## config.mk

```make
export PLATFORM = ihp-sg13g2
export DESIGN_NAME = id_ex_decode_stage
export DESIGN_NICKNAME = d
export VERILOG_FILES = /design/src/rtl/cpu_ctrl_pkg.sv /design/src/rtl/id_ex_decode_stage_inst_decoder.sv /design/src/rtl/id_ex_decode_stage.sv
export SDC_FILE = /design/constraint.sdc
export NUM_CORES = 1
export LEC_CHECK = 0
export BUFFER_PORTS_ARGS = -buffer_cell sg13g2_buf_2
export CORE_ASPECT_RATIO = 2
export CORE_MARGIN = 20
export CORE_UTILIZATION = 54
export CTS_CLUSTER_DIAMETER = 150
export DETAILED_ROUTE_END_ITERATION = 8
export GPL_ROUTABILITY_DRIVEN = 0
export PLACE_DENSITY = 0.95
export SLEW_MARGIN = 40
export SYNTH_ARGS = -nofsm -noshare
export SYNTH_HDL_FRONTEND = slang
export SYNTH_SLANG_ARGS = --single-unit
```

## constraint.sdc

```tcl
create_clock -name clk -period 3.1 [get_ports clk]
set_input_delay 0.31 -clock clk [delete_from_list [all_inputs] [get_ports clk]]
set_output_delay 0.31 -clock clk [all_outputs]
set_load 0.005 [all_outputs]
```

## src/rtl/cpu_ctrl_pkg.sv

```systemverilog
// Shared opcode/funct encodings, ALU op codes and the decoded control bundle
// used by the ID stage decoder and the ID/EX pipeline register.
package cpu_ctrl_pkg;

    localparam int ALU_CODE_W = 4;

    // Primary opcodes (inst[31:26])
    localparam logic [5:0] OP_RTYPE = 6'b000000;
    localparam logic [5:0] OP_J     = 6'b000010;
    localparam logic [5:0] OP_BEQ   = 6'b000100;
    localparam logic [5:0] OP_BNE   = 6'b000101;
    localparam logic [5:0] OP_ADDI  = 6'b001000;
    localparam logic [5:0] OP_SLTI  = 6'b001010;
    localparam logic [5:0] OP_ANDI  = 6'b001100;
    localparam logic [5:0] OP_ORI   = 6'b001101;
    localparam logic [5:0] OP_XORI  = 6'b001110;
    localparam logic [5:0] OP_LUI   = 6'b001111;
    localparam logic [5:0] OP_LW    = 6'b100011;
    localparam logic [5:0] OP_SW    = 6'b101011;

    // R-type function codes (inst[5:0])
    localparam logic [5:0] FN_SLL = 6'b000000;
    localparam logic [5:0] FN_SRL = 6'b000010;
    localparam logic [5:0] FN_ADD = 6'b100000;
    localparam logic [5:0] FN_SUB = 6'b100010;
    localparam logic [5:0] FN_AND = 6'b100100;
    localparam logic [5:0] FN_OR  = 6'b100101;
    localparam logic [5:0] FN_XOR = 6'b100110;
    localparam logic [5:0] FN_NOR = 6'b100111;
    localparam logic [5:0] FN_SLT = 6'b101010;

    // ALU operation codes seen by the EX stage
    localparam logic [ALU_CODE_W-1:0] ALU_ADD = 4'd0;
    localparam logic [ALU_CODE_W-1:0] ALU_SUB = 4'd1;
    localparam logic [ALU_CODE_W-1:0] ALU_AND = 4'd2;
    localparam logic [ALU_CODE_W-1:0] ALU_OR  = 4'd3;
    localparam logic [ALU_CODE_W-1:0] ALU_XOR = 4'd4;
    localparam logic [ALU_CODE_W-1:0] ALU_NOR = 4'd5;
    localparam logic [ALU_CODE_W-1:0] ALU_SLT = 4'd6;
    localparam logic [ALU_CODE_W-1:0] ALU_SLL = 4'd7;
    localparam logic [ALU_CODE_W-1:0] ALU_SRL = 4'd8;
    localparam logic [ALU_CODE_W-1:0] ALU_LUI = 4'd9;

    // rt_src marks instructions that read rt; it only feeds hazard detection.
    typedef struct packed {
        logic                  reg_write;
        logic                  mem_read;
        logic                  mem_write;
        logic                  mem_to_reg;
        logic                  alu_src_b;
        logic                  beq;
        logic                  bne;
        logic                  jump;
        logic [ALU_CODE_W-1:0] alu_code;
        logic                  rt_src;
    } ctrl_t;

endpackage

```

## src/rtl/id_ex_decode_stage_inst_decoder.sv

```systemverilog
// Purely combinational decode of one instruction word into the control bundle,
// register fields, illegal flag and the extended immediate.
module inst_decoder
    import cpu_ctrl_pkg::*;
#(
    parameter int DATA_W = 32
) (
    input  logic [31:0]       inst,
    output ctrl_t             ctrl,
    output logic              illegal,
    output logic [4:0]        rs,
    output logic [4:0]        rt,
    output logic [4:0]        wr_addr,
    output logic [4:0]        shamt,
    output logic [DATA_W-1:0] imm
);

    logic [5:0] opcode;
    logic [5:0] funct;
    logic [4:0] rd;
    logic [4:0] dest;
    logic       write_rd;
    logic       zero_ext;

    assign opcode = inst[31:26];
    assign funct  = inst[5:0];
    assign rd     = inst[15:11];
    assign rs     = inst[25:21];
    assign rt     = inst[20:16];
    assign shamt  = inst[10:6];

    always_comb begin
        ctrl     = '0;
        illegal  = 1'b0;
        write_rd = 1'b0;
        zero_ext = 1'b0;
        dest     = '0;
        wr_addr  = '0;

        unique case (opcode)
            OP_RTYPE: begin
                ctrl.reg_write = 1'b1;
                ctrl.rt_src    = 1'b1;
                write_rd       = 1'b1;
                unique case (funct)
                    FN_ADD:  ctrl.alu_code = ALU_ADD;
                    FN_SUB:  ctrl.alu_code = ALU_SUB;
                    FN_AND:  ctrl.alu_code = ALU_AND;
                    FN_OR:   ctrl.alu_code = ALU_OR;
                    FN_XOR:  ctrl.alu_code = ALU_XOR;
                    FN_NOR:  ctrl.alu_code = ALU_NOR;
                    FN_SLT:  ctrl.alu_code = ALU_SLT;
                    FN_SLL:  ctrl.alu_code = ALU_SLL;
                    FN_SRL:  ctrl.alu_code = ALU_SRL;
                    default: illegal       = 1'b1;
                endcase
            end
            OP_BEQ: begin
                ctrl.beq      = 1'b1;
                ctrl.rt_src   = 1'b1;
                ctrl.alu_code = ALU_SUB;
            end
            OP_BNE: begin
                ctrl.bne      = 1'b1;
                ctrl.rt_src   = 1'b1;
                ctrl.alu_code = ALU_SUB;
            end
            OP_ADDI, OP_SLTI, OP_ANDI, OP_ORI, OP_XORI, OP_LUI: begin
                ctrl.reg_write = 1'b1;
                ctrl.alu_src_b = 1'b1;
                unique case (opcode)
                    OP_ADDI: ctrl.alu_code = ALU_ADD;
                    OP_SLTI: ctrl.alu_code = ALU_SLT;
                    OP_ANDI: ctrl.alu_code = ALU_AND;
                    OP_ORI:  ctrl.alu_code = ALU_OR;
                    OP_XORI: ctrl.alu_code = ALU_XOR;
                    default: ctrl.alu_code = ALU_LUI;
                endcase
                // Logical immediates and LUI take the raw 16 bits.
                zero_ext = (opcode == OP_ANDI) || (opcode == OP_ORI) ||
                           (opcode == OP_XORI) || (opcode == OP_LUI);
            end
            OP_LW: begin
                ctrl.reg_write  = 1'b1;
                ctrl.mem_read   = 1'b1;
                ctrl.mem_to_reg = 1'b1;
                ctrl.alu_src_b  = 1'b1;
                ctrl.alu_code   = ALU_ADD;
            end
            OP_SW: begin
                ctrl.mem_write = 1'b1;
                ctrl.alu_src_b = 1'b1;
                ctrl.rt_src    = 1'b1;
                ctrl.alu_code  = ALU_ADD;
            end
            OP_J: begin
                ctrl.jump = 1'b1;
            end
            default: illegal = 1'b1;
        endcase

        if (illegal) begin
            ctrl = '0;
        end

        dest = write_rd ? rd : rt;
        // Writes to $0 are dropped so that the all-zero word is a true NOP.
        if (dest == 5'd0) begin
            ctrl.reg_write = 1'b0;
        end
        wr_addr = ctrl.reg_write ? dest : 5'd0;
    end

    assign imm = zero_ext ? {{(DATA_W-16){1'b0}}, inst[15:0]}
                          : {{(DATA_W-16){inst[15]}}, inst[15:0]};

endmodule

```

## src/rtl/id_ex_decode_stage.sv

```systemverilog
// ID stage control path: decode, load-use hazard detection with stall/bubble,
// flush handling, the ID/EX pipeline register and a saturating stall counter.
module id_ex_decode_stage
    import cpu_ctrl_pkg::*;
#(
    parameter int DATA_W  = 32,
    parameter int RADDR_W = 5,
    parameter int ALU_W   = 4,
    parameter int CNT_W   = 16
) (
    input  logic               clk,
    input  logic               rst,
    input  logic               id_valid,
    input  logic [31:0]        id_inst,
    input  logic               flush_i,
    output logic               stall_o,
    output logic               ex_valid,
    output logic               ex_reg_write,
    output logic               ex_mem_read,
    output logic               ex_mem_write,
    output logic               ex_mem_to_reg,
    output logic               ex_alu_src_b,
    output logic               ex_beq,
    output logic               ex_bne,
    output logic               ex_jump,
    output logic [ALU_W-1:0]   ex_alu_code,
    output logic [RADDR_W-1:0] ex_rs,
    output logic [RADDR_W-1:0] ex_rt,
    output logic [RADDR_W-1:0] ex_wr_addr,
    output logic [4:0]         ex_shamt,
    output logic [DATA_W-1:0]  ex_imm,
    output logic               ex_illegal,
    output logic [CNT_W-1:0]   stall_cnt
);

    // Handshake: id_valid qualifies id_inst. stall_o is the inverse of ready
    // toward IF/ID; while it is high the producer must hold id_inst/id_valid
    // unchanged so the same instruction is re-presented next cycle.

    ctrl_t              dec_ctrl;
    logic               dec_illegal;
    logic [4:0]         dec_rs;
    logic [4:0]         dec_rt;
    logic [4:0]         dec_wr;
    logic [4:0]         dec_shamt;
    logic [DATA_W-1:0]  dec_imm;
    logic [RADDR_W-1:0] id_rs;
    logic [RADDR_W-1:0] id_rt;
    logic [RADDR_W-1:0] id_wr;
    logic               hazard;
    logic               load_bubble;

    inst_decoder #(
        .DATA_W (DATA_W)
    ) u_dec (
        .inst    (id_inst),
        .ctrl    (dec_ctrl),
        .illegal (dec_illegal),
        .rs      (dec_rs),
        .rt      (dec_rt),
        .wr_addr (dec_wr),
        .shamt   (dec_shamt),
        .imm     (dec_imm)
    );

    assign id_rs = RADDR_W'(dec_rs);
    assign id_rt = RADDR_W'(dec_rt);
    assign id_wr = RADDR_W'(dec_wr);

    assign hazard = ex_valid && ex_mem_read && id_valid && (ex_wr_addr != '0) &&
                    ((ex_wr_addr == id_rs) || ((ex_wr_addr == id_rt) && dec_ctrl.rt_src));

    // A taken branch kills the dependent instruction anyway, so no stall.
    assign stall_o     = hazard && !flush_i;
    assign load_bubble = flush_i || hazard || !id_valid;

    always_ff @(posedge clk or posedge rst) begin
        if (rst) begin
            ex_valid      <= 1'b0;
            ex_reg_write  <= 1'b0;
            ex_mem_read   <= 1'b0;
            ex_mem_write  <= 1'b0;
            ex_mem_to_reg <= 1'b0;
            ex_alu_src_b  <= 1'b0;
            ex_beq        <= 1'b0;
            ex_bne        <= 1'b0;
            ex_jump       <= 1'b0;
            ex_alu_code   <= '0;
            ex_rs         <= '0;
            ex_rt         <= '0;
            ex_wr_addr    <= '0;
            ex_shamt      <= '0;
            ex_imm        <= '0;
            ex_illegal    <= 1'b0;
        end else if (load_bubble) begin
            ex_valid      <= 1'b0;
            ex_reg_write  <= 1'b0;
            ex_mem_read   <= 1'b0;
            ex_mem_write  <= 1'b0;
            ex_mem_to_reg <= 1'b0;
            ex_alu_src_b  <= 1'b0;
            ex_beq        <= 1'b0;
            ex_bne        <= 1'b0;
            ex_jump       <= 1'b0;
            ex_alu_code   <= '0;
            ex_rs         <= '0;
            ex_rt         <= '0;
            ex_wr_addr    <= '0;
            ex_shamt      <= '0;
            ex_imm        <= '0;
            ex_illegal    <= 1'b0;
        end else begin
            ex_valid      <= 1'b1;
            ex_reg_write  <= dec_ctrl.reg_write;
            ex_mem_read   <= dec_ctrl.mem_read;
            ex_mem_write  <= dec_ctrl.mem_write;
            ex_mem_to_reg <= dec_ctrl.mem_to_reg;
            ex_alu_src_b  <= dec_ctrl.alu_src_b;
            ex_beq        <= dec_ctrl.beq;
            ex_bne        <= dec_ctrl.bne;
            ex_jump       <= dec_ctrl.jump;
            ex_alu_code   <= ALU_W'(dec_ctrl.alu_code);
            ex_rs         <= id_rs;
            ex_rt         <= id_rt;
            ex_wr_addr    <= id_wr;
            ex_shamt      <= dec_shamt;
            ex_imm        <= dec_imm;
            ex_illegal    <= dec_illegal;
        end
    end

    always_ff @(posedge clk or posedge rst) begin
        if (rst) begin
            stall_cnt <= '0;
        end else if (stall_o && (stall_cnt != {CNT_W{1'b1}})) begin
            stall_cnt <= stall_cnt + 1'b1;
        end
    end

endmodule
```

## ihp-sg13g2_excerpts/config.mk

```make
# Excerpt of ihp-sg13g2/config.mk
# A value set with ?= is a default, which the design's own settings replace.
export DONT_USE_CELLS += \
sg13g2_lgcp_1 \
sg13g2_sighold \
sg13g2_slgcp_1 \
sg13g2_dfrbp_2
export IO_PLACER_V ?= Metal2
export IO_PLACER_H ?= Metal3
export MIN_ROUTING_LAYER    ?= Metal2
export MAX_ROUTING_LAYER    ?= Metal5
```

## ihp-sg13g2_excerpts/tech.lef

```lef
# Excerpt of ihp-sg13g2/lef/sg13g2_tech.lef
LAYER Metal2
  TYPE ROUTING ;
  DIRECTION VERTICAL ;
  PITCH 0.48 ;
  WIDTH 0.20 ;
END Metal2
LAYER Metal3
  TYPE ROUTING ;
  DIRECTION HORIZONTAL ;
  PITCH 0.42 ;
  WIDTH 0.20 ;
END Metal3
LAYER Metal4
  TYPE ROUTING ;
  DIRECTION VERTICAL ;
  PITCH 0.48 ;
  WIDTH 0.20 ;
END Metal4
LAYER Metal5
  TYPE ROUTING ;
  DIRECTION HORIZONTAL ;
  PITCH 0.42 ;
  WIDTH 0.20 ;
END Metal5
# Excerpt of ihp-sg13g2/lef/sg13g2_stdcell.lef
SITE CoreSite
  CLASS CORE ;
  SIZE 0.48 BY 3.78 ;
END CoreSite
```

## ihp-sg13g2_excerpts/setRC.tcl

```tcl
# Excerpt of ihp-sg13g2/setRC.tcl
# Resistance in kohm and capacitance in pF, per um of wire. Final timing uses extracted values instead.
set_layer_rc -layer Metal2 -resistance 2.53519E-03 -capacitance 1.69121E-04
set_layer_rc -layer Metal3 -resistance 1.54329E-03 -capacitance 1.82832E-04
set_layer_rc -layer Metal4 -resistance 6.31424E-04 -capacitance 1.66454E-04
set_layer_rc -layer Metal5 -resistance 6.84051E-04 -capacitance 8.57431E-05
set_wire_rc -signal -resistance 2.07259E-03 -capacitance 1.73072E-04
set_wire_rc -clock -resistance 2.48603E-03 -capacitance 1.44812E-04
```

## ihp-sg13g2_excerpts/cells.lib

```liberty
/* Excerpt of the cell library that the flow read, with its values unchanged. Cells: for some kinds
   of gate, the type with the most total area after synthesis (run 1). It also covers part of the
   worst setup path after synthesis (run 1). Some of that path's arcs have their delay table, in
   full. Further tables are examples, with their first few index points only. Other cells,
   attributes and tables are omitted. */
/* ihp-sg13g2/lib/sg13g2_stdcell_typ_1p20V_25C.lib */
library (sg13g2_stdcell_typ_1p20V_25C) {
  delay_model : table_lookup;
  capacitive_load_unit (1,pf);
  leakage_power_unit : "1pW";
  time_unit : "1ns";
  voltage_unit : "1V";
  nom_temperature : 25;
  nom_voltage : 1.2;
  operating_conditions (sg13g2_stdcell_typ_1p20V_25C) {
    process : 1;
    temperature : 25;
    voltage : 1.2;
  }
  lu_table_template (TIMING_DELAY_7x7ds1) {
    variable_1 : input_net_transition;
    variable_2 : total_output_net_capacitance;
  }
  power_lut_template (passive_POWER_7x1ds1) {
    variable_1 : input_transition_time;
  }
  cell (sg13g2_and2_1) {
    area : 9.072;
    cell_leakage_power : 137.61;
    pin (X) {
      direction : "output";
      function : "(A*B)";
    }
    pin (A) {
      direction : "input";
      capacitance : 0.00254256;
    }
    pin (B) {
      direction : "input";
      capacitance : 0.00253612;
    }
  }
  cell (sg13g2_buf_1) {
    area : 7.2576;
    cell_leakage_power : 110.317;
    pin (X) {
      direction : "output";
      function : "A";
    }
    pin (A) {
      direction : "input";
      capacitance : 0.00226339;
    }
  }
  cell (sg13g2_dfrbpq_1) {
    area : 48.9888;
    cell_leakage_power : 510.516;
    pin (Q) {
      direction : "output";
      function : "IQ";
    }
    pin (CLK) {
      direction : "input";
      capacitance : 0.00276968;
      internal_power () {
        rise_power (passive_POWER_7x1ds1) {
          index_1 ("0.0186, 0.0966, 0.174");
          values ( \
            "0.0110468, 0.0106605, 0.0106869" \
          );
        }
      }
    }
    pin (D) {
      direction : "input";
      capacitance : 0.00141962;
    }
    pin (RESET_B) {
      direction : "input";
      capacitance : 0.00508666;
    }
    ff (IQ,IQN) {
      clear : "RESET_B'";
      clocked_on : "CLK";
      next_state : "D";
    }
  }
  cell (sg13g2_mux2_2) {
    area : 19.9584;
    pin (X) {
      direction : "output";
      function : "(!S*A0)+(S*A1)";
      timing () {
        related_pin : "A1";
        timing_sense : positive_unate;
        timing_type : combinational;
        cell_rise (TIMING_DELAY_7x7ds1) {
          index_1 ("0.0186, 0.0966, 0.174, 0.3294, 0.6408, 1.263, 2.5074");
          index_2 ("0.001, 0.0468, 0.078, 0.1296, 0.216, 0.36, 0.6");
          values ( \
            "0.0843377, 0.16754, 0.211775, 0.283649, 0.40349, 0.602932, 0.935083", \
            "0.120523, 0.205087, 0.24939, 0.321278, 0.441184, 0.640608, 0.972725", \
            "0.146316, 0.233833, 0.278277, 0.350322, 0.470109, 0.669583, 1.00252", \
            "0.183788, 0.277485, 0.322087, 0.393781, 0.513864, 0.713195, 1.04567", \
            "0.23547, 0.342214, 0.387084, 0.459445, 0.578984, 0.778433, 1.1104", \
            "0.306741, 0.430994, 0.479458, 0.552198, 0.670938, 0.869606, 1.20215", \
            "0.393769, 0.545916, 0.600439, 0.675748, 0.79607, 0.993623, 1.32538" \
          );
        }
      }
    }
    pin (A0) {
      direction : "input";
      capacitance : 0.00277208;
    }
    pin (A1) {
      direction : "input";
      capacitance : 0.00287527;
    }
    pin (S) {
      direction : "input";
      capacitance : 0.00504218;
    }
  }
  cell (sg13g2_nand2_1) {
    area : 7.2576;
    cell_leakage_power : 81.2456;
    pin (Y) {
      direction : "output";
      function : "!(A*B)";
    }
    pin (A) {
      direction : "input";
      capacitance : 0.00288593;
    }
    pin (B) {
      direction : "input";
      capacitance : 0.00297812;
    }
  }
  cell (sg13g2_nand3_1) {
    area : 9.072;
    pin (Y) {
      direction : "output";
      function : "!(A*B*C)";
      timing () {
        related_pin : "C";
        timing_sense : negative_unate;
        timing_type : combinational;
        cell_fall (TIMING_DELAY_7x7ds1) {
          index_1 ("0.0186, 0.0966, 0.174, 0.3294, 0.6408, 1.263, 2.5074");
          index_2 ("0.001, 0.0234, 0.039, 0.0648, 0.108, 0.18, 0.3");
          values ( \
            "0.0571511, 0.192513, 0.285443, 0.439264, 0.696317, 1.12471, 1.839", \
            "0.0828929, 0.223763, 0.317191, 0.471129, 0.728545, 1.15743, 1.87152", \
            "0.099889, 0.250183, 0.344842, 0.499122, 0.756678, 1.18554, 1.8998", \
            "0.123249, 0.295429, 0.395541, 0.55316, 0.811579, 1.24064, 1.95658", \
            "0.153729, 0.37037, 0.482429, 0.65214, 0.919915, 1.35218, 2.06685", \
            "0.191117, 0.4857, 0.621321, 0.817591, 1.11162, 1.56554, 2.29138", \
            "0.248953, 0.650458, 0.832689, 1.07665, 1.42319, 1.93123, 2.70611" \
          );
        }
      }
    }
    pin (A) {
      direction : "input";
      capacitance : 0.00287977;
    }
    pin (B) {
      direction : "input";
      capacitance : 0.00300949;
    }
    pin (C) {
      direction : "input";
      capacitance : 0.00297917;
    }
  }
  cell (sg13g2_xnor2_1) {
    area : 14.5152;
    cell_leakage_power : 194.767;
    pin (Y) {
      direction : "output";
      function : "!(A^B)";
    }
    pin (A) {
      direction : "input";
      capacitance : 0.00562179;
    }
    pin (B) {
      direction : "input";
      capacitance : 0.00508831;
    }
  }
}
```

After elaboration in Yosys (flattened, before gate mapping)
Index checks and enable logic that the tools add are counted.
{"block": "word_totals", "word_cells": 102, "register_bits": 82, "memories": 0, "latchBits": 0, "input_bits": 36, "output_inout_bits": 83, "ram_bits": 0, "romBits": 0}
{"block": "classes", "div": 0, "mux": 36, "n_bitwise": 0, "add_sub_neg": 1, "shift": 0, "n_lt_le_gt_ge": 0, "eq_ne": 22, "reduce_logical": 26, "n_mul": 0}
{"op": "2-to-1 mux 32 bit", "count": 2}
{"op": "== test 6 bit (second input constant)", "count": 9}
{"op": "== test 6 x 4 -> 1 bit (second input constant)", "count": 6}
{"op": "case mux 4 bit (8 select lines)", "count": 1}
{"op": "2-to-1 mux 5 bit", "count": 6}
{"op": "2-to-1 mux 1 bit", "count": 22}
{"op": "case mux 4 bit (5 select lines)", "count": 1}
{"op": "adder 16 x 1 -> 16 bit (second input constant)", "count": 1}
{"op": "inequality test 16 bit (second input constant)", "count": 1}
{"op": "OR reduction 8 bit", "count": 2}
{"op": "2-to-1 mux 13 bit", "count": 1}
{"op": "== test 6 x 2 -> 1 bit (second input constant)", "count": 2}
{"op": "== test 6 x 3 -> 1 bit (second input constant)", "count": 2}
{"op": "logical NOT 6 bit", "count": 2}
{"op": "case mux 4 bit (3 select lines)", "count": 1}
{"op": "OR reduction 11 bit", "count": 1}
{"op": "== test 5 bit", "count": 2}
{"op": "OR reduction 9 bit", "count": 1}
{"op": "logical AND 1 bit", "count": 7}
{"op": "logical OR 1 bit", "count": 6}
{"op": "OR reduction 6 bit", "count": 1}
{"op": "logical NOT 5 bit", "count": 1}
{"op": "nonzero test 5 bit", "count": 1}
{"op": "2-to-1 mux 4 bit", "count": 1}
{"op": "4 further kinds", "count": 5}

Logic depth before layout (Yosys ltp)
Gate-level depths: netlist (run 1).
{"block": "depth", "depth_word": 11, "mapped_depth": 10, "ltp_nobuf": 7}

Cells and area by module
Synthesis (run 1) repeated with hierarchy kept, for this count alone.
{"block": "hier_totals", "cells_unflattened": 442, "hier_area_um2": 7168.6}
{"module": "id_ex_decode_stage", "seq_area_each_um2": 4017.1, "area_each_um2": 5873.2, "cells_per_inst": 303, "instances": 1}
{"module": "inst_decoder", "seq_area_each_um2": 0.0, "area_each_um2": 1295.4, "cells_per_inst": 139, "instances": 1}

Worst setup path after synthesis (run 1)
No wires, ideal clock.
{"block": "synth_timing", "path_kind": "input to register", "start": "input port id_inst[2]", "end": "register stall_cnt[2]", "setup_ns": 0.123, "required_time_ns": 2.977, "path_slack_ns": 1.512, "path_buffers": 1, "t_arrival_ns": 1.465, "cell_stages": 8, "cell_sequence": "nor2_2 > mux2_2 > a221oi_1 > or4_1 > a221oi_1 > buf_2 > nand3_1 > xnor2_1"}
{"block": "synth_via", "elab_chain_cells": 10, "elab_cells_between_ends": 18, "cone_classes": "eq/ne: 8; mux: 3; reduce/logical: 7"}
{"element": "from (decl)", "line": "id_ex_decode_stage.sv:14", "rtl": "input logic [31:0] id_inst,"}
{"element": "== test 6 bit, or another cell as far along", "line": "id_ex_decode_stage_inst_decoder.sv:45", "rtl": "unique case (funct)"}
{"element": "OR reduction 9 bit (no line) *"}
{"element": "2-to-1 mux 1 bit *", "line": "id_ex_decode_stage_inst_decoder.sv:45"}
{"element": "case mux 1 bit (2 select lines) *", "line": "id_ex_decode_stage_inst_decoder.sv:40", "rtl": "unique case (opcode)"}
{"element": "2-to-1 mux 13 bit *", "line": "id_ex_decode_stage_inst_decoder.sv:102", "rtl": "if (illegal) begin"}
{"element": "logical AND 1 bit *", "line": "id_ex_decode_stage.sv:71", "rtl": "((ex_wr_addr == id_rs) || ((ex_wr_addr == id_rt) && dec_ctrl.rt_src));"}
{"element": "logical OR 1 bit *", "line": "id_ex_decode_stage.sv:71"}
{"element": "logical AND 1 bit *", "line": "id_ex_decode_stage.sv:70", "rtl": "assign hazard = ex_valid && ex_mem_read && id_valid && (ex_wr_addr != '0) &&"}
{"element": "logical AND 1 bit *", "line": "id_ex_decode_stage.sv:74", "rtl": "assign stall_o = hazard && !flush_i;"}
{"element": "logical AND 1 bit *", "line": "id_ex_decode_stage.sv:135", "rtl": "end else if (stall_o && (stall_cnt != {CNT_W{1'b1}})) begin"}
{"element": "to (signal assigned)", "line": "id_ex_decode_stage.sv:136", "rtl": "stall_cnt <= stall_cnt + 1'b1;"}
{"element": "to (decl)", "line": "id_ex_decode_stage.sv:33", "rtl": "output logic [CNT_W-1:0] stall_cnt"}
Every way passes the cells marked *; elsewhere a longest branch is shown, timed or not.
A chain may end at the register's enable or synchronous reset.

Worst setup path after layout (run 1)
{"block": "layout_timing", "start": "register ex_wr_addr[2]", "end": "register stall_cnt[3]"}
{"block": "layout_via", "elab_chain_cells": 6, "elab_cells_between_ends": 9, "cone_classes": "eq/ne: 2; reduce/logical: 7"}
{"element": "from (decl)", "line": "id_ex_decode_stage.sv:29", "rtl": "output logic [RADDR_W-1:0] ex_wr_addr,"}
{"element": "from (signal assigned)", "line": "id_ex_decode_stage.sv:125", "rtl": "ex_wr_addr <= id_wr;"}
{"element": "== test 5 bit", "line": "id_ex_decode_stage.sv:71"}
{"element": "logical AND 1 bit", "line": "id_ex_decode_stage.sv:71"}
{"element": "logical OR 1 bit", "line": "id_ex_decode_stage.sv:71"}
{"element": "logical AND 1 bit *", "line": "id_ex_decode_stage.sv:70"}
{"element": "logical AND 1 bit *", "line": "id_ex_decode_stage.sv:74"}
{"element": "logical AND 1 bit *", "line": "id_ex_decode_stage.sv:135"}
Marks and branches as above.

The excerpt's cells in the synthesized netlist (run 1)
{"cell": "dfrbpq_1", "count": 61, "total_area_um2": 2988.3}
{"cell": "and2_1", "count": 31, "total_area_um2": 281.2}
{"cell": "xnor2_1", "count": 17, "total_area_um2": 246.8}
{"cell": "nand2_1", "count": 25, "total_area_um2": 181.4}
{"cell": "buf_1", "count": 22, "total_area_um2": 159.7}
{"cell": "nand3_1", "count": 11, "total_area_um2": 99.8}
{"cell": "mux2_2", "count": 1, "total_area_um2": 20.0}
{"cell": "other types (27)", "count": 104, "total_area_um2": 1090.3}
{"cell": "total", "count": 272, "total_area_um2": 5067.5}

Worst setup path after synthesis (run 1), arc by arc
No wires, ideal clock.
{"block": "synth_launch", "path_kind": "input to register", "port_arrival_ns": 0.3100}
{"cell": "nor2_2", "pins": "A->Y", "edge_in_out": "fall->rise", "in_slew_ns": 0.0000, "output_load_pF": 0.0109, "arc_delay_ns": 0.0625, "t_out_ns": 0.3725}
{"cell": "mux2_2", "pins": "A1->X", "edge_in_out": "rise->rise", "in_slew_ns": 0.0604, "output_load_pF": 0.0061, "arc_delay_ns": 0.1130, "t_out_ns": 0.4856}
{"cell": "a221oi_1", "pins": "A1->Y", "edge_in_out": "rise->fall", "in_slew_ns": 0.0362, "output_load_pF": 0.0081, "arc_delay_ns": 0.0917, "t_out_ns": 0.5773}
{"cell": "or4_1", "pins": "B->X", "edge_in_out": "fall->fall", "in_slew_ns": 0.0950, "output_load_pF": 0.0084, "arc_delay_ns": 0.2361, "t_out_ns": 0.8133}
{"cell": "a221oi_1", "pins": "A2->Y", "edge_in_out": "fall->rise", "in_slew_ns": 0.0594, "output_load_pF": 0.0151, "arc_delay_ns": 0.2608, "t_out_ns": 1.0741}
{"cell": "buf_2", "pins": "A->X", "edge_in_out": "rise->rise", "in_slew_ns": 0.2556, "output_load_pF": 0.0331, "arc_delay_ns": 0.1886, "t_out_ns": 1.2628}
{"cell": "nand3_1", "pins": "C->Y", "edge_in_out": "rise->fall", "in_slew_ns": 0.0827, "output_load_pF": 0.0051, "arc_delay_ns": 0.1037, "t_out_ns": 1.3665}
{"cell": "xnor2_1", "pins": "B->Y", "edge_in_out": "fall->fall", "in_slew_ns": 0.0787, "output_load_pF": 0.0014, "arc_delay_ns": 0.0984, "t_out_ns": 1.4649}
{"block": "synth_path_end", "t_arrival_ns": 1.4649, "required_time_ns": 2.9770, "path_slack_ns": 1.5121}

==> metrics.txt, run 1 <==
# TYPE chip_impl_metric gauge
chip_impl_metric{name="core_region_area",unit="mm2"} 0.00902
chip_impl_metric{name="dr_wl_metal4",unit="um"} 349
chip_impl_metric{name="grt_pass1_wl",unit="um"} 17500
chip_impl_metric{name="layout-drive-gt1-share",unit="%"} 35.4
chip_impl_metric{name="chipWidth",unit="um"} 109
chip_impl_metric{name="initial_utilization",unit="%"} 56.2
chip_impl_metric{name="postRouteWirelength",unit="um"} 12100
chip_impl_info{name="path_cells",value="xor2_1, nor3_1, nand3_1, or4_1, a221oi_1, buf_1, nand4_1, xnor2_1"} 1
chip_impl_metric{name="arrival",unit="ns"} 2.18
chip_impl_metric{name="number_of_iterations_in_the_first_detailed_routing_pass",unit=""} 4
chip_impl_metric{name="routed-wl-metal3",unit="um"} 3930
chip_impl_metric{name="wl_per_cell",unit="um"} 30.4
chip_impl_metric{name="post-synth-top-area-fraction",unit="%"} 59.0
chip_impl_info{name="most-common-layout-cells",value="118 x sg13g2_buf_2, 61 x sg13g2_dfrbpq_1, 31 x sg13g2_and2_1"} 1
chip_impl_info{name="cpMaxStageDelayCell",value="sg13g2_a221oi_1"} 1
chip_impl_metric{name="drt_iter0_markers",unit=""} 218
chip_impl_metric{name="antenna_violating_nets_left",unit=""} 0
chip_impl_metric{name="critical_path_peak_fanout",unit=""} 8
chip_impl_metric{name="clock.fmax",unit="MHz"} 506
chip_impl_metric{name="standard_cell_row_count",unit=""} 35
chip_impl_metric{name="port_buffers",unit=""} 118
chip_impl_metric{name="nets",unit=""} 433
chip_impl_info{name="setup.worst_path.start_class",value="flip-flop"} 1
chip_impl_info{name="route.top_layer_used",value="Metal4"} 1
chip_impl_metric{name="drc",unit=""} 0
chip_impl_metric{name="grt.total_usage",unit="%"} 8.74
chip_impl_metric{name="cellLeakagePower",unit="nW"} 212
chip_impl_metric{name="viasPerCell",unit=""} 6.04
chip_impl_metric{name="setup_tns",unit="ns"} 0
chip_impl_metric{name="drv_fanout",unit=""} 1
chip_impl_metric{name="clock_tree.htree_level_count",unit=""} 4
chip_impl_metric{name="vias_in_the_first_global_route",unit=""} 2202
chip_impl_metric{name="p_comb_share",unit="%"} 5.4
chip_impl_metric{name="insertedDiodeCount",unit=""} 0
chip_impl_metric{name="intPower",unit="mW"} 1.52
chip_impl_metric{name="max_slew_margin",unit="%"} 81.4
chip_impl_metric{name="well_tap_count",unit=""} 0
chip_impl_metric{name="route.vias.total",unit=""} 2403
chip_impl_metric{name="dieArea",unit="mm2"} 0.0192
chip_impl_info{name="tritoncts",value="done"} 1
chip_impl_metric{name="cts.reportedPaths.clkPinSlew",unit="ns"} 0.03
chip_impl_info{name="worst_setup_path_end_kind",value="flip-flop"} 1
chip_impl_metric{name="grt_antenna_before_repair",unit=""} 0
chip_impl_metric{name="final.hold.worst_slack",unit="ns"} 0.137
chip_impl_info{name="most_frequent_standard_cell_in_the_layout_excluding_fill_and_tap_cells",value="sg13g2_buf_2"} 1
chip_impl_metric{name="yosys_warnings",unit=""} 1
chip_impl_metric{name="clock_path_buffers",unit=""} 2
chip_impl_metric{name="synth_nets",unit=""} 308
chip_impl_metric{name="top_level_ports",unit=""} 119
chip_impl_info{name="hold_path_class",value="input pin to flip-flop"} 1
chip_impl_metric{name="switching_power_total",unit="mW"} 0.273
chip_impl_metric{name="required",unit="ns"} 3.30
chip_impl_metric{name="finalCriticalPeriod",unit="ns"} 1.98
chip_impl_info{name="run_status",value="finished, violations left"} 1
chip_impl_info{name="violations",value="max-fanout violations"} 1
chip_impl_metric{name="die_outline_height",unit="um"} 177
chip_impl_metric{name="netlist_instances",unit=""} 272
chip_impl_metric{name="synth.avg_cell_area",unit="um2"} 18.6
chip_impl_metric{name="fin_skew",unit="ns"} 0.00411
chip_impl_metric{name="drv_cap",unit=""} 0
chip_impl_metric{name="seq_power_share",unit="%"} 60.7
chip_impl_info{name="clockRootBuffer",value="sg13g2_buf_4"} 1
chip_impl_metric{name="worst_ir_drop_vdd",unit="mV"} 5.04
chip_impl_info{name="netlist.top_cell.by_area",value="sg13g2_dfrbpq_1"} 1
chip_impl_metric{name="area_growth",unit="%"} 26.9
chip_impl_metric{name="slowest_delay",unit="ns"} 0.44
chip_impl_metric{name="post-dp-hpwl",unit="um"} 9530
chip_impl_metric{name="pin_count_of_the_biggest_net_entering_global_routing",unit=""} 17
chip_impl_metric{name="layout.filler_cells",unit=""} 386
chip_impl_metric{name="report.final.setup_viol",unit=""} 0
chip_impl_metric{name="finalHoldViolCount",unit=""} 0
chip_impl_info{name="unrepaired_setup_endpoints_after_global_routing",value="no"} 1
chip_impl_info{name="synth.top_cells.by_area",value="sg13g2_dfrbpq_1 59%, sg13g2_and2_1 5.5%, sg13g2_xnor2_1 4.9%, sg13g2_nand2_1 3.6%, sg13g2_buf_1 3.2%"} 1
chip_impl_metric{name="clkPwrFrac",unit="%"} 33.9
chip_impl_metric{name="synth-seq-cells",unit=""} 61
chip_impl_metric{name="switching_share",unit="%"} 15.3
chip_impl_metric{name="layout_worst_path_cycle_share",unit="%"} 63.8
chip_impl_info{name="critPathKind",value="flip-flop to flip-flop"} 1
chip_impl_metric{name="cts_resized",unit=""} 0
chip_impl_metric{name="netlist-cell-type-count",unit=""} 34
chip_impl_metric{name="drv_slew",unit=""} 0
chip_impl_metric{name="netlist_area_before_placement",unit="mm2"} 0.00507
chip_impl_metric{name="worst_skew_pair.late_latency",unit="ns"} 0.33
chip_impl_metric{name="ctsHoldBuffers",unit=""} 0
chip_impl_metric{name="power_density",unit="mW/mm2"} 278
chip_impl_metric{name="wirelength_metal2",unit="um"} 7810
chip_impl_metric{name="synth_sequential_area_ratio",unit="%"} 59.0
chip_impl_metric{name="cts-buffers-inserted",unit=""} 17
chip_impl_metric{name="cts_setup_buffers",unit=""} 0
chip_impl_metric{name="grt-ovfl-total",unit=""} 0
chip_impl_metric{name="sink_count",unit=""} 61
chip_impl_metric{name="max_slew.worst_pin.slew",unit="ns"} 0.466
-- registers in the layout, summed over array words and instances (netlist names) --
name,flops
ex_beq,1
ex_reg_write,1
ex_mem_write,1
ex_bne,1
ex_jump,1
stall_cnt,16
ex_mem_read,1
ex_alu_src_b,1
ex_rt,5
ex_wr_addr,5
ex_illegal,1
ex_valid,1
ex_rs,5
ex_imm,17
ex_alu_code,4
-- synthesized netlist by cell type --
cell type,number
sg13g2_nor4_2,1
sg13g2_nand4_1,4
sg13g2_xnor2_1,17
sg13g2_buf_4,1
sg13g2_or3_1,1
sg13g2_inv_2,1
sg13g2_and4_2,1
sg13g2_a22oi_1,3
sg13g2_and3_1,3
sg13g2_mux2_2,1
sg13g2_and2_1,31
sg13g2_or4_1,3
sg13g2_a21o_1,1
sg13g2_nor2b_1,3
sg13g2_nor2_1,10
sg13g2_mux2_1,2
sg13g2_nor4_1,3
sg13g2_nand2_1,25
sg13g2_nand3_1,11
sg13g2_buf_1,22
sg13g2_nor2_2,1
sg13g2_nor3_1,7
sg13g2_xor2_1,7
sg13g2_buf_2,4
sg13g2_a21oi_1,14
sg13g2_buf_8,1
sg13g2_and4_1,6
sg13g2_o21ai_1,7
sg13g2_nand2b_1,5
sg13g2_a221oi_1,2
sg13g2_dfrbpq_1,61
sg13g2_nand3b_1,2
sg13g2_nand2_2,1
sg13g2_inv_1,10
-- per-layer routing --
layer / vias to the layer above / track usage [%]
Metal2: 1138 / 27.9
Metal3: 70 / 9.72
Metal1: 1195 / -
Metal5: - / 0
Metal4: 0 / 0.154
-- worst max-delay path, delay by kind of cell, from the launching register on --
family / cells / cell delay, ns
xor+xnor: 2 / 0.27
compound gates: 1 / 0.44
simple gates: 4 / 0.67
buf+inv: 1 / 0.26
flops: 1 / 0.22
-- kinds of logic (layout without fill, tap and decap cells) --
family	count (synthesis)	after routing	share of synthesized area, %
multiplexers	3	3	1.11
XOR/XNOR	24	24	6.87
buffers and inverters	39	165	5.84
AO/OA/AOI/OAI	27	27	5.23
AND/OR/NAND/NOR	118	118	22.0
flip-flops	61	61	59.0
-- power by group through the flow --
| stage | clock network (mW) | logic (mW) | registers, mW |
|---|---|---|---|
| detailed placement | 0 | 0.0948 | 1.10 |
| global placement | 0 | 0.0915 | 1.10 |
| global route | 0.641 | 0.105 | 1.09 |
| floorplan | 0 | 0.0424 | 1.10 |
| finish | 0.606 | 0.0966 | 1.09 |
| CTS | 0.612 | 0.0965 | 1.09 |
-- worst paths after layout --
path | slack [ns] | cells after the start | startpoint | to
min | 0.14 | 2 | id_inst[6] | ex_imm[6]$_DFF_PP0_
min in group asynchronous | 0.30 | 2 | rst | ex_rt[4]$_DFF_PP0_
min reg2reg | 0.30 | 1 | stall_cnt[5]$_DFFE_PP0P_ | stall_cnt[5]$_DFFE_PP0P_
max | 1.12 | 8 | ex_wr_addr[2]$_DFF_PP0_ | stall_cnt[3]$_DFFE_PP0P_
max reg2reg | 1.12 | 8 | ex_wr_addr[2]$_DFF_PP0_ | stall_cnt[3]$_DFFE_PP0P_
max in group asynchronous | 2.26 | 4 | rst | ex_alu_code[0]$_DFF_PP0_
-- stage by stage --
step	power [mW]	utilization, %	instance area [um2]	instances	worst slack (ns)
finish	1.79	71.3	6430	398	1.12
global route	1.83	71.3	6430	398	0.998
CTS	1.79	71.3	6430	398	1.15
detailed placement	1.19	66.8	6020	378	0.953
global placement	1.19	66.8	6020	378	1.00
floorplan	1.14	-	5070	272	1.51
-- area by class of cell --
class	count	area, um2	share of cell area [%]
repair buffers	134	1190	18.5
multi-input cells	172	1780	27.7
inverters	11	61.7	0.960
clock buffers	17	392	6.10
flip-flops and latches	61	2990	46.5
clock inverters	3	16.3	0.254
Power figures use the tool's default switching activity.
==> inputs of run 2 (changes only) <==
--- a/config.mk
+++ b/config.mk
@@ -5,14 +5,15 @@
 export SDC_FILE = /design/constraint.sdc
 export NUM_CORES = 1
 export LEC_CHECK = 0
+export ABC_AREA = 1
 export BUFFER_PORTS_ARGS = -buffer_cell sg13g2_buf_2
 export CORE_ASPECT_RATIO = 2
 export CORE_MARGIN = 20
-export CORE_UTILIZATION = 54
+export CORE_UTILIZATION = 50
 export CTS_CLUSTER_DIAMETER = 150
 export DETAILED_ROUTE_END_ITERATION = 8
 export GPL_ROUTABILITY_DRIVEN = 0
-export PLACE_DENSITY = 0.95
+export PLACE_DENSITY = 0.89
 export SLEW_MARGIN = 40
 export SYNTH_ARGS = -nofsm -noshare
 export SYNTH_HDL_FRONTEND = slang
==> constraint.sdc (replaced) <==
create_clock -name clk -period 1.89 [get_ports clk]
set_input_delay 0.189 -clock clk [delete_from_list [all_inputs] [get_ports clk]]
set_output_delay 0.189 -clock clk [all_outputs]
set_load 0.005 [all_outputs]
==> run 2 against run 1 <==
The run still ends with max-fanout violations unresolved; clock power increased to 2.9 times the previous value; first-iteration DRC count decreased by 17%; core utilization decreased by 1.2 points; clock-buffer cell count unchanged; synthesized area increased by 5.0%; largest power group unchanged.
==> metrics.txt, run 2 <==
# TYPE chip_impl_metric gauge
chip_impl_metric{name="critical_path_peak_fanout",unit=""} 7
chip_impl_metric{name="p_comb_share",unit="%"} 4.2
chip_impl_info{name="most_frequent_standard_cell_in_the_layout_excluding_fill_and_tap_cells",value="sg13g2_buf_2"} 1
chip_impl_info{name="tritoncts",value="done"} 1
chip_impl_metric{name="cts_resized",unit=""} 0
chip_impl_metric{name="post-dp-hpwl",unit="um"} 10300
chip_impl_info{name="worst_setup_path_end_kind",value="flip-flop"} 1
chip_impl_info{name="path_cells",value="nand2_2, nor3_2, nand4_1, nor3_2, nand4_1, nor3_2, nand3_1, buf_1, buf_1, nand2_1, nand2_1, nand2_1"} 1
chip_impl_metric{name="reg2reg_setup_slack",unit="ns"} 0.18
chip_impl_info{name="cpMaxStageDelayCell",value="sg13g2_dfrbpq_1"} 1
chip_impl_metric{name="finalPower",unit="mW"} 3.66
chip_impl_metric{name="switching_power_total",unit="mW"} 0.551
chip_impl_metric{name="grt.total_usage",unit="%"} 8.49
chip_impl_info{name="max_flop_register",value="ex_imm"} 1
chip_impl_metric{name="ctsHoldBuffers",unit=""} 0
chip_impl_metric{name="postRouteWirelength",unit="um"} 12600
chip_impl_info{name="run_status",value="finished, violations left"} 1
chip_impl_metric{name="arrival",unit="ns"} 1.88
chip_impl_metric{name="netlist-cell-type-count",unit=""} 25
chip_impl_info{name="hold_path_class",value="input pin to flip-flop"} 1
chip_impl_metric{name="max_slew_margin",unit="%"} 89.3
chip_impl_metric{name="layout_worst_path_cycle_share",unit="%"} 90.3
chip_impl_metric{name="number_of_iterations_in_the_first_detailed_routing_pass",unit=""} 5
chip_impl_metric{name="clock.fmax",unit="MHz"} 586
chip_impl_metric{name="netlist_instances",unit=""} 338
chip_impl_metric{name="standard_cell_row_count",unit=""} 37
chip_impl_metric{name="finalHoldViolCount",unit=""} 0
chip_impl_metric{name="report.final.setup_viol",unit=""} 0
chip_impl_metric{name="synth_nets",unit=""} 374
chip_impl_metric{name="switching_share",unit="%"} 15.0
chip_impl_metric{name="synth-seq-cells",unit=""} 61
chip_impl_metric{name="grt_antenna_before_repair",unit=""} 0
chip_impl_info{name="reg.largest.list",value="ex_imm x17, stall_cnt x16"} 1
chip_impl_metric{name="dieArea",unit="mm2"} 0.0210
chip_impl_metric{name="synth.avg_cell_area",unit="um2"} 15.7
chip_impl_metric{name="dr_wl_metal4",unit="um"} 381
chip_impl_metric{name="antenna_violating_nets_left",unit=""} 0
chip_impl_metric{name="critical_path_buf_inv_count",unit=""} 2
chip_impl_metric{name="sink_count",unit=""} 61
chip_impl_info{name="most-common-layout-cells",value="121 x sg13g2_buf_2, 61 x sg13g2_dfrbpq_1, 51 x sg13g2_nand2_1"} 1
chip_impl_metric{name="drv_cap",unit=""} 0
chip_impl_info{name="synth.cells.most_frequent",value="61 x sg13g2_dfrbpq_1, 51 x sg13g2_nand2_1, 39 x sg13g2_nor2_1"} 1
chip_impl_metric{name="required",unit="ns"} 2.06
chip_impl_metric{name="drt_iter0_markers",unit=""} 181
chip_impl_metric{name="timing.reg2reg.worst_path_depth",unit=""} 12
chip_impl_metric{name="fin_skew",unit="ns"} 0.00615
chip_impl_info{name="netlist.top_cell.by_area",value="sg13g2_dfrbpq_1"} 1
chip_impl_metric{name="worstHoldPathCells",unit=""} 2
chip_impl_metric{name="setup_tns",unit="ns"} 0
chip_impl_metric{name="worst_skew_pair.late_latency",unit="ns"} 0.29
chip_impl_info{name="critPathKind",value="flip-flop to flip-flop"} 1
chip_impl_metric{name="max_reg_flops",unit=""} 17
chip_impl_metric{name="wirelength_metal2",unit="um"} 8040
chip_impl_info{name="unrepaired_setup_endpoints_after_global_routing",value="no"} 1
chip_impl_info{name="yosys_most_used_dff",value="sg13g2_dfrbpq_1"} 1
chip_impl_metric{name="route.vias.total",unit=""} 2674
chip_impl_info{name="holdCritStartpoint",value="id_inst[7]"} 1
chip_impl_metric{name="netlist_area_before_placement",unit="mm2"} 0.00532
chip_impl_metric{name="power_density",unit="mW/mm2"} 516
chip_impl_metric{name="drv_fanout",unit=""} 1
chip_impl_metric{name="drv_slew",unit=""} 0
chip_impl_metric{name="top_level_ports",unit=""} 119
chip_impl_metric{name="cts.reportedPaths.clkPinSlew",unit="ns"} 0.03
chip_impl_info{name="regToRegStartpoint",value="stall_cnt[0]$_DFFE_PP0P_"} 1
chip_impl_metric{name="max_slew.worst_pin.slew",unit="ns"} 0.269
chip_impl_metric{name="initial_utilization",unit="%"} 52.5
chip_impl_metric{name="cellLeakagePower",unit="nW"} 245
chip_impl_info{name="rr_endpoint",value="stall_cnt[13]$_DFFE_PP0P_"} 1
chip_impl_metric{name="clock_path_buffers",unit=""} 2
chip_impl_metric{name="viasPerCell",unit=""} 5.64
chip_impl_metric{name="drc",unit=""} 0
chip_impl_metric{name="port_buffers",unit=""} 118
chip_impl_metric{name="die_outline_height",unit="um"} 186
chip_impl_metric{name="wl_per_cell",unit="um"} 26.7
chip_impl_metric{name="nets",unit=""} 509
chip_impl_metric{name="well_tap_count",unit=""} 0
chip_impl_metric{name="insertedDiodeCount",unit=""} 0
chip_impl_info{name="synth.top_cells.by_area",value="sg13g2_dfrbpq_1 56%, sg13g2_nand2_1 7.0%, sg13g2_nor2_1 5.3%, sg13g2_nand3_1 4.8%, sg13g2_inv_1 3.9%"} 1
chip_impl_metric{name="worst_ir_drop_vdd",unit="mV"} 3.59
chip_impl_metric{name="routed-wl-metal3",unit="um"} 4210
chip_impl_info{name="setup.worst_path.start_class",value="flip-flop"} 1
chip_impl_info{name="violations",value="max-fanout violations"} 1
chip_impl_info{name="clockRootBuffer",value="sg13g2_buf_8"} 1
chip_impl_info{name="yosysMostFrequentCell",value="sg13g2_dfrbpq_1"} 1
chip_impl_metric{name="yosys_warnings",unit=""} 1
chip_impl_metric{name="vias_in_the_first_global_route",unit=""} 2457
chip_impl_metric{name="grt_pass1_wl",unit="um"} 18400
chip_impl_metric{name="chipWidth",unit="um"} 113
chip_impl_metric{name="clkPwrFrac",unit="%"} 47.1
chip_impl_metric{name="finalCriticalPeriod",unit="ns"} 1.71
chip_impl_metric{name="clock_tree.htree_level_count",unit=""} 4
chip_impl_metric{name="post-synth-top-area-fraction",unit="%"} 56.2
chip_impl_info{name="path_delay_family",value="simple AND/OR/NAND/NOR gates"} 1
chip_impl_metric{name="core_region_area",unit="mm2"} 0.0101
chip_impl_info{name="holdPathEnd",value="ex_imm[7]$_DFF_PP0_"} 1
chip_impl_metric{name="intPower",unit="mW"} 3.11
chip_impl_metric{name="cts_setup_buffers",unit=""} 0
chip_impl_metric{name="grt-ovfl-total",unit=""} 0
chip_impl_metric{name="slowest_delay",unit="ns"} 0.23
chip_impl_metric{name="cts-buffers-inserted",unit=""} 17
chip_impl_metric{name="synth_sequential_area_ratio",unit="%"} 56.2
chip_impl_metric{name="layout-drive-gt1-share",unit="%"} 30.6
chip_impl_metric{name="area_growth",unit="%"} 33.6
chip_impl_metric{name="seq_power_share",unit="%"} 48.7
chip_impl_metric{name="pin_count_of_the_biggest_net_entering_global_routing",unit=""} 17
-- run 2: cell types whose count changed in the layout (fill, tap and decap cells not counted), moves of 9 or more --
cell | previous run | this run
sg13g2_inv_1 | 13 | 41
sg13g2_nand3_1 | 11 | 28
sg13g2_nand2_1 | 25 | 51
sg13g2_buf_1 | 16 | 27
sg13g2_nor2_1 | 10 | 39
sg13g2_and2_1 | 31 | 3
sg13g2_nor2b_1 | 3 | 17
sg13g2_xnor2_1 | 17 | 8
sg13g2_buf_16 | 0 | 16
sg13g2_buf_8 | 16 | 1
-- run 2: routing by layer --
metal | up-vias | GRT usage, % | share of wire [%]
Metal5 | - | 0 | 0.016
Metal4 | 2 | 0.207 | 3.0
Metal3 | 91 | 9.64 | 33
Metal2 | 1202 | 26.3 | 64
Metal1 | 1379 | - | -
-- run 2: per-stage QoR --
stage	cells	setup WS, ns	hold WS, ns	area [um2]	utilization [%]
global route	474	0.0539	0.0366	7110	70.1
CTS	474	0.205	0.0417	7110	70.1
finish	474	0.183	0.0539	7110	70.1
floorplan	338	0.347	0.248	5320	-
detailed placement	454	0.200	0.293	6340	62.6
global placement	454	0.262	0.289	6340	62.6
-- run 2: worst max-delay path by stage --
stage / cells after the start / startpoint / slack [ns] / end
6_report: 12 / stall_cnt[0]$_DFFE_PP0P_ / 0.18 / stall_cnt[13]$_DFFE_PP0P_
5_1_grt: 12 / stall_cnt[0]$_DFFE_PP0P_ / 0.05 / stall_cnt[13]$_DFFE_PP0P_
4_1_cts: 12 / stall_cnt[1]$_DFFE_PP0P_ / 0.21 / stall_cnt[13]$_DFFE_PP0P_
3_5_place_dp: 15 / id_inst[5] / 0.20 / stall_cnt[1]$_DFFE_PP0P_
3_3_place_gp: 16 / id_inst[30] / 0.26 / stall_cnt[2]$_DFFE_PP0P_
2_1_floorplan: 12 / stall_cnt[0]$_DFFE_PP0P_ / 0.35 / stall_cnt[0]$_DFFE_PP0P_
-- run 2: area by class of cell --
type / instances / area, um2
Timing Repair Buffer: 148 / 1290
Clock buffer: 17 / 749
Inverter: 39 / 214
Fill cell: 475 / 3030
Multi-Input combinational cell: 206 / 1850
Sequential cell: 61 / 2990
Clock inverter: 3 / 16.3
-- run 2: kinds of logic (layout without fill, tap and decap cells) --
family	count (synthesis)	in the layout	share of synthesized area, %
simple gates	167	167	26.3
buf+inv	71	207	9.11
flops	61	61	56.2
compound gates	22	22	3.82
xor+xnor	17	17	4.64
-- run 2: power groups by stage --
| stage | logic, mW | clock network (mW) | registers, mW |
|---|---|---|---|
| after floorplan | 0.0672 | 0 | 1.80 |
| after global placement | 0.147 | 0 | 1.80 |
| after detailed placement | 0.153 | 0 | 1.80 |
| after CTS | 0.154 | 1.74 | 1.79 |
| after global routing | 0.168 | 1.80 | 1.79 |
| final | 0.153 | 1.73 | 1.79 |
==> inputs of run 3 (changes only) <==
--- a/config.mk
+++ b/config.mk
@@ -7,13 +7,15 @@
 export LEC_CHECK = 0
 export ABC_AREA = 1
 export BUFFER_PORTS_ARGS = -buffer_cell sg13g2_buf_2
+export CELL_PAD_IN_SITES_DETAIL_PLACEMENT = 1
+export CELL_PAD_IN_SITES_GLOBAL_PLACEMENT = 1
 export CORE_ASPECT_RATIO = 2
 export CORE_MARGIN = 20
-export CORE_UTILIZATION = 50
+export CORE_UTILIZATION = 38
 export CTS_CLUSTER_DIAMETER = 150
 export DETAILED_ROUTE_END_ITERATION = 8
 export GPL_ROUTABILITY_DRIVEN = 0
-export PLACE_DENSITY = 0.89
+export PLACE_DENSITY = 0.88
 export SLEW_MARGIN = 40
 export SYNTH_ARGS = -nofsm -noshare
 export SYNTH_HDL_FRONTEND = slang
==> run 3 against run 2 <==
The flow still finishes with violations (max-fanout violations); wire length increased by 14%; via count increased by 0.45%; total power increased by 0.56%; cell count increased by 1.7%; non-clock buffer count increased by 8; critical path type is now flip-flop to primary output.
==> metrics.txt, run 3 (synthesized netlist as in run 2, its figures left out) <==
# TYPE chip_impl_metric gauge
chip_impl_info{name="run_status",value="finished, violations left"} 1
chip_impl_info{name="violations",value="max-fanout violations"} 1
chip_impl_metric{name="top_level_ports",unit=""} 119
chip_impl_metric{name="max_reg_flops",unit=""} 17
chip_impl_info{name="hold_path_class",value="input pin to flip-flop"} 1
chip_impl_metric{name="insertedDiodeCount",unit=""} 0
chip_impl_metric{name="max_slew.worst_pin.slew",unit="ns"} 0.284
chip_impl_metric{name="reg2reg_setup_slack",unit="ns"} 0.12
chip_impl_metric{name="vias_in_the_first_global_route",unit=""} 2697
chip_impl_metric{name="worstHoldPathCells",unit=""} 2
chip_impl_metric{name="die_outline_height",unit="um"} 207
chip_impl_metric{name="layout_worst_path_cycle_share",unit="%"} 93.8
chip_impl_metric{name="cts-buffers-inserted",unit=""} 17
chip_impl_metric{name="finalPower",unit="mW"} 3.69
chip_impl_metric{name="drv_fanout",unit=""} 1
chip_impl_metric{name="routed-wl-metal3",unit="um"} 5150
chip_impl_metric{name="cts_setup_buffers",unit=""} 0
chip_impl_info{name="reg.largest.list",value="ex_imm x17, stall_cnt x16"} 1
chip_impl_metric{name="core_region_area",unit="mm2"} 0.0135
chip_impl_metric{name="finalHoldViolCount",unit=""} 0
chip_impl_metric{name="cellLeakagePower",unit="nW"} 389
chip_impl_metric{name="post-dp-hpwl",unit="um"} 11500
chip_impl_info{name="worst_setup_path_end_kind",value="primary output"} 1
chip_impl_metric{name="worst_ir_drop_vdd",unit="mV"} 3.71
chip_impl_metric{name="worst_skew_pair.late_latency",unit="ns"} 0.29
chip_impl_metric{name="final-instance-count-excl-fill",unit=""} 482
chip_impl_info{name="regToRegStartpoint",value="stall_cnt[1]$_DFFE_PP0P_"} 1
chip_impl_metric{name="layout-drive-gt1-share",unit="%"} 30.1
chip_impl_metric{name="grt_antenna_before_repair",unit=""} 0
chip_impl_metric{name="number_of_iterations_in_the_first_detailed_routing_pass",unit=""} 4
chip_impl_metric{name="viasPerCell",unit=""} 5.57
chip_impl_metric{name="well_tap_count",unit=""} 0
chip_impl_metric{name="dr_wl_metal4",unit="um"} 615
chip_impl_metric{name="drv_slew",unit=""} 0
chip_impl_metric{name="chipWidth",unit="um"} 124
chip_impl_info{name="rr_endpoint",value="stall_cnt[5]$_DFFE_PP0P_"} 1
chip_impl_metric{name="critical_path_peak_fanout",unit=""} 8
chip_impl_metric{name="drc",unit=""} 0
chip_impl_metric{name="final.hold.worst_slack",unit="ns"} 0.0459
chip_impl_metric{name="clock.fmax",unit="MHz"} 564
chip_impl_metric{name="seqCellArea",unit="mm2"} 0.00299
chip_impl_info{name="clockRootBuffer",value="sg13g2_buf_8"} 1
chip_impl_metric{name="required",unit="ns"} 1.70
chip_impl_metric{name="nets",unit=""} 517
chip_impl_metric{name="port_buffers",unit=""} 118
chip_impl_metric{name="area_growth",unit="%"} 35.0
chip_impl_info{name="tritoncts",value="done"} 1
chip_impl_metric{name="route.vias.total",unit=""} 2686
chip_impl_metric{name="drt_iter0_markers",unit=""} 191
chip_impl_metric{name="wl_per_cell",unit="um"} 30.0
chip_impl_metric{name="postRouteWirelength",unit="um"} 14500
chip_impl_metric{name="sink_count",unit=""} 61
chip_impl_info{name="holdCritStartpoint",value="id_inst[10]"} 1
chip_impl_metric{name="finalCriticalPeriod",unit="ns"} 1.77
chip_impl_metric{name="timing.reg2reg.worst_path_depth",unit=""} 12
chip_impl_metric{name="report.final.setup_viol",unit=""} 0
chip_impl_metric{name="placed_cells_incl_taps",unit=""} 455
chip_impl_metric{name="dieArea",unit="mm2"} 0.0256
chip_impl_metric{name="ctsHoldBuffers",unit=""} 0
chip_impl_metric{name="standard_cell_row_count",unit=""} 43
chip_impl_metric{name="cts.reportedPaths.clkPinSlew",unit="ns"} 0.03
chip_impl_metric{name="initial_utilization",unit="%"} 39.4
chip_impl_metric{name="multiInputGateArea",unit="mm2"} 0.00185
chip_impl_metric{name="fin_skew",unit="ns"} 0.00889
chip_impl_metric{name="pin_count_of_the_biggest_net_entering_global_routing",unit=""} 17
chip_impl_metric{name="wirelength_metal2",unit="um"} 8700
chip_impl_metric{name="drv_cap",unit=""} 0
chip_impl_metric{name="grt-ovfl-total",unit=""} 0
chip_impl_metric{name="cts_resized",unit=""} 0
chip_impl_info{name="critPathKind",value="flip-flop to primary output"} 1
chip_impl_metric{name="layout.filler_cells",unit=""} 967
chip_impl_info{name="max_flop_register",value="ex_imm"} 1
chip_impl_metric{name="grt_pass1_wl",unit="um"} 20900
chip_impl_metric{name="max_slew_margin",unit="%"} 88.7
chip_impl_info{name="most-common-layout-cells",value="120 x sg13g2_buf_2, 61 x sg13g2_dfrbpq_1, 51 x sg13g2_nand2_1"} 1
chip_impl_metric{name="clock_tree.htree_level_count",unit=""} 4
chip_impl_metric{name="grt.total_usage",unit="%"} 7.87
chip_impl_metric{name="antenna_violating_nets_left",unit=""} 0
chip_impl_info{name="most_frequent_standard_cell_in_the_layout_excluding_fill_and_tap_cells",value="sg13g2_buf_2"} 1
chip_impl_metric{name="power_density",unit="mW/mm2"} 513
chip_impl_info{name="setup.worst_path.start_class",value="flip-flop"} 1
chip_impl_metric{name="arrival",unit="ns"} 1.58
chip_impl_metric{name="clock_path_buffers",unit=""} 2
chip_impl_info{name="holdPathEnd",value="ex_imm[10]$_DFF_PP0_"} 1
run 3: cell count changes in the layout (fill, tap and decap cells not counted):
cell          delta
sg13g2_buf_1     +8
sg13g2_buf_2     -1
sg13g2_buf_8     +1
run 3: worst max path at each step:
| stage | startpoint | endpoint | depth (start not counted) |
|---|---|---|---|
| after global placement | id_inst[30] | ex_wr_addr[0]$_DFF_PP0_ | 15 |
| after global routing | ex_wr_addr[3]$_DFF_PP0_ | stall_o | 10 |
| after CTS | ex_wr_addr[3]$_DFF_PP0_ | stall_o | 10 |
| final | ex_wr_addr[1]$_DFF_PP0_ | stall_o | 10 |
| after detailed placement | id_inst[30] | ex_imm[30]$_DFF_PP0_ | 14 |
| after floorplan | stall_cnt[0]$_DFFE_PP0P_ | stall_cnt[0]$_DFFE_PP0P_ | 12 |
run 3: where the power goes:
group          switching (mW)  total (mW)  internal (mW)
sequential            0.00766        1.79           1.78
combinational          0.0885       0.157         0.0682
clock                   0.473        1.74           1.27
total                   0.569        3.69           3.12
run 3: cell type report:
type | instances | area share [%]
clock buffer | 17 | 10.4
multi-input combinational | 206 | 25.7
inverter | 39 | 2.98
sequential | 61 | 41.6
timing repair buffer | 156 | 19.0
clock inverter | 3 | 0.227
run 3: critical path, stage by stage (launching register included):
cell	delay, ns
sg13g2_dfrbpq_1	0.23
sg13g2_xor2_1	0.13
sg13g2_nor2_1	0.09
sg13g2_nand4_1	0.11
sg13g2_nor2_1	0.08
sg13g2_nand2_1	0.06
sg13g2_nand2_1	0.06
sg13g2_nand3_1	0.16
sg13g2_inv_2	0.12
sg13g2_buf_2	0.16
sg13g2_buf_2	0.11
run 3: per-layer routing:
metal	GRT usage, %	part of all wire, %
Metal3	10.0	36
Metal4	0.337	4.3
Metal2	23.0	60
Metal5	0	0
run 3: stage by stage:
stage / utilization (%) / setup slack (ns) / area [um2] / setup TNS (ns)
final: 53.2 / 0.118 / 7180 / 0
after global routing: 53.2 / -0.0234 / 7180 / -0.0292
after CTS: 52.8 / 0.00496 / 7130 / 0
after detailed placement: 47.2 / 0.0803 / 6360 / 0
after global placement: 47.2 / 0.148 / 6360 / 0
after floorplan: - / 0.347 / 5320 / 0
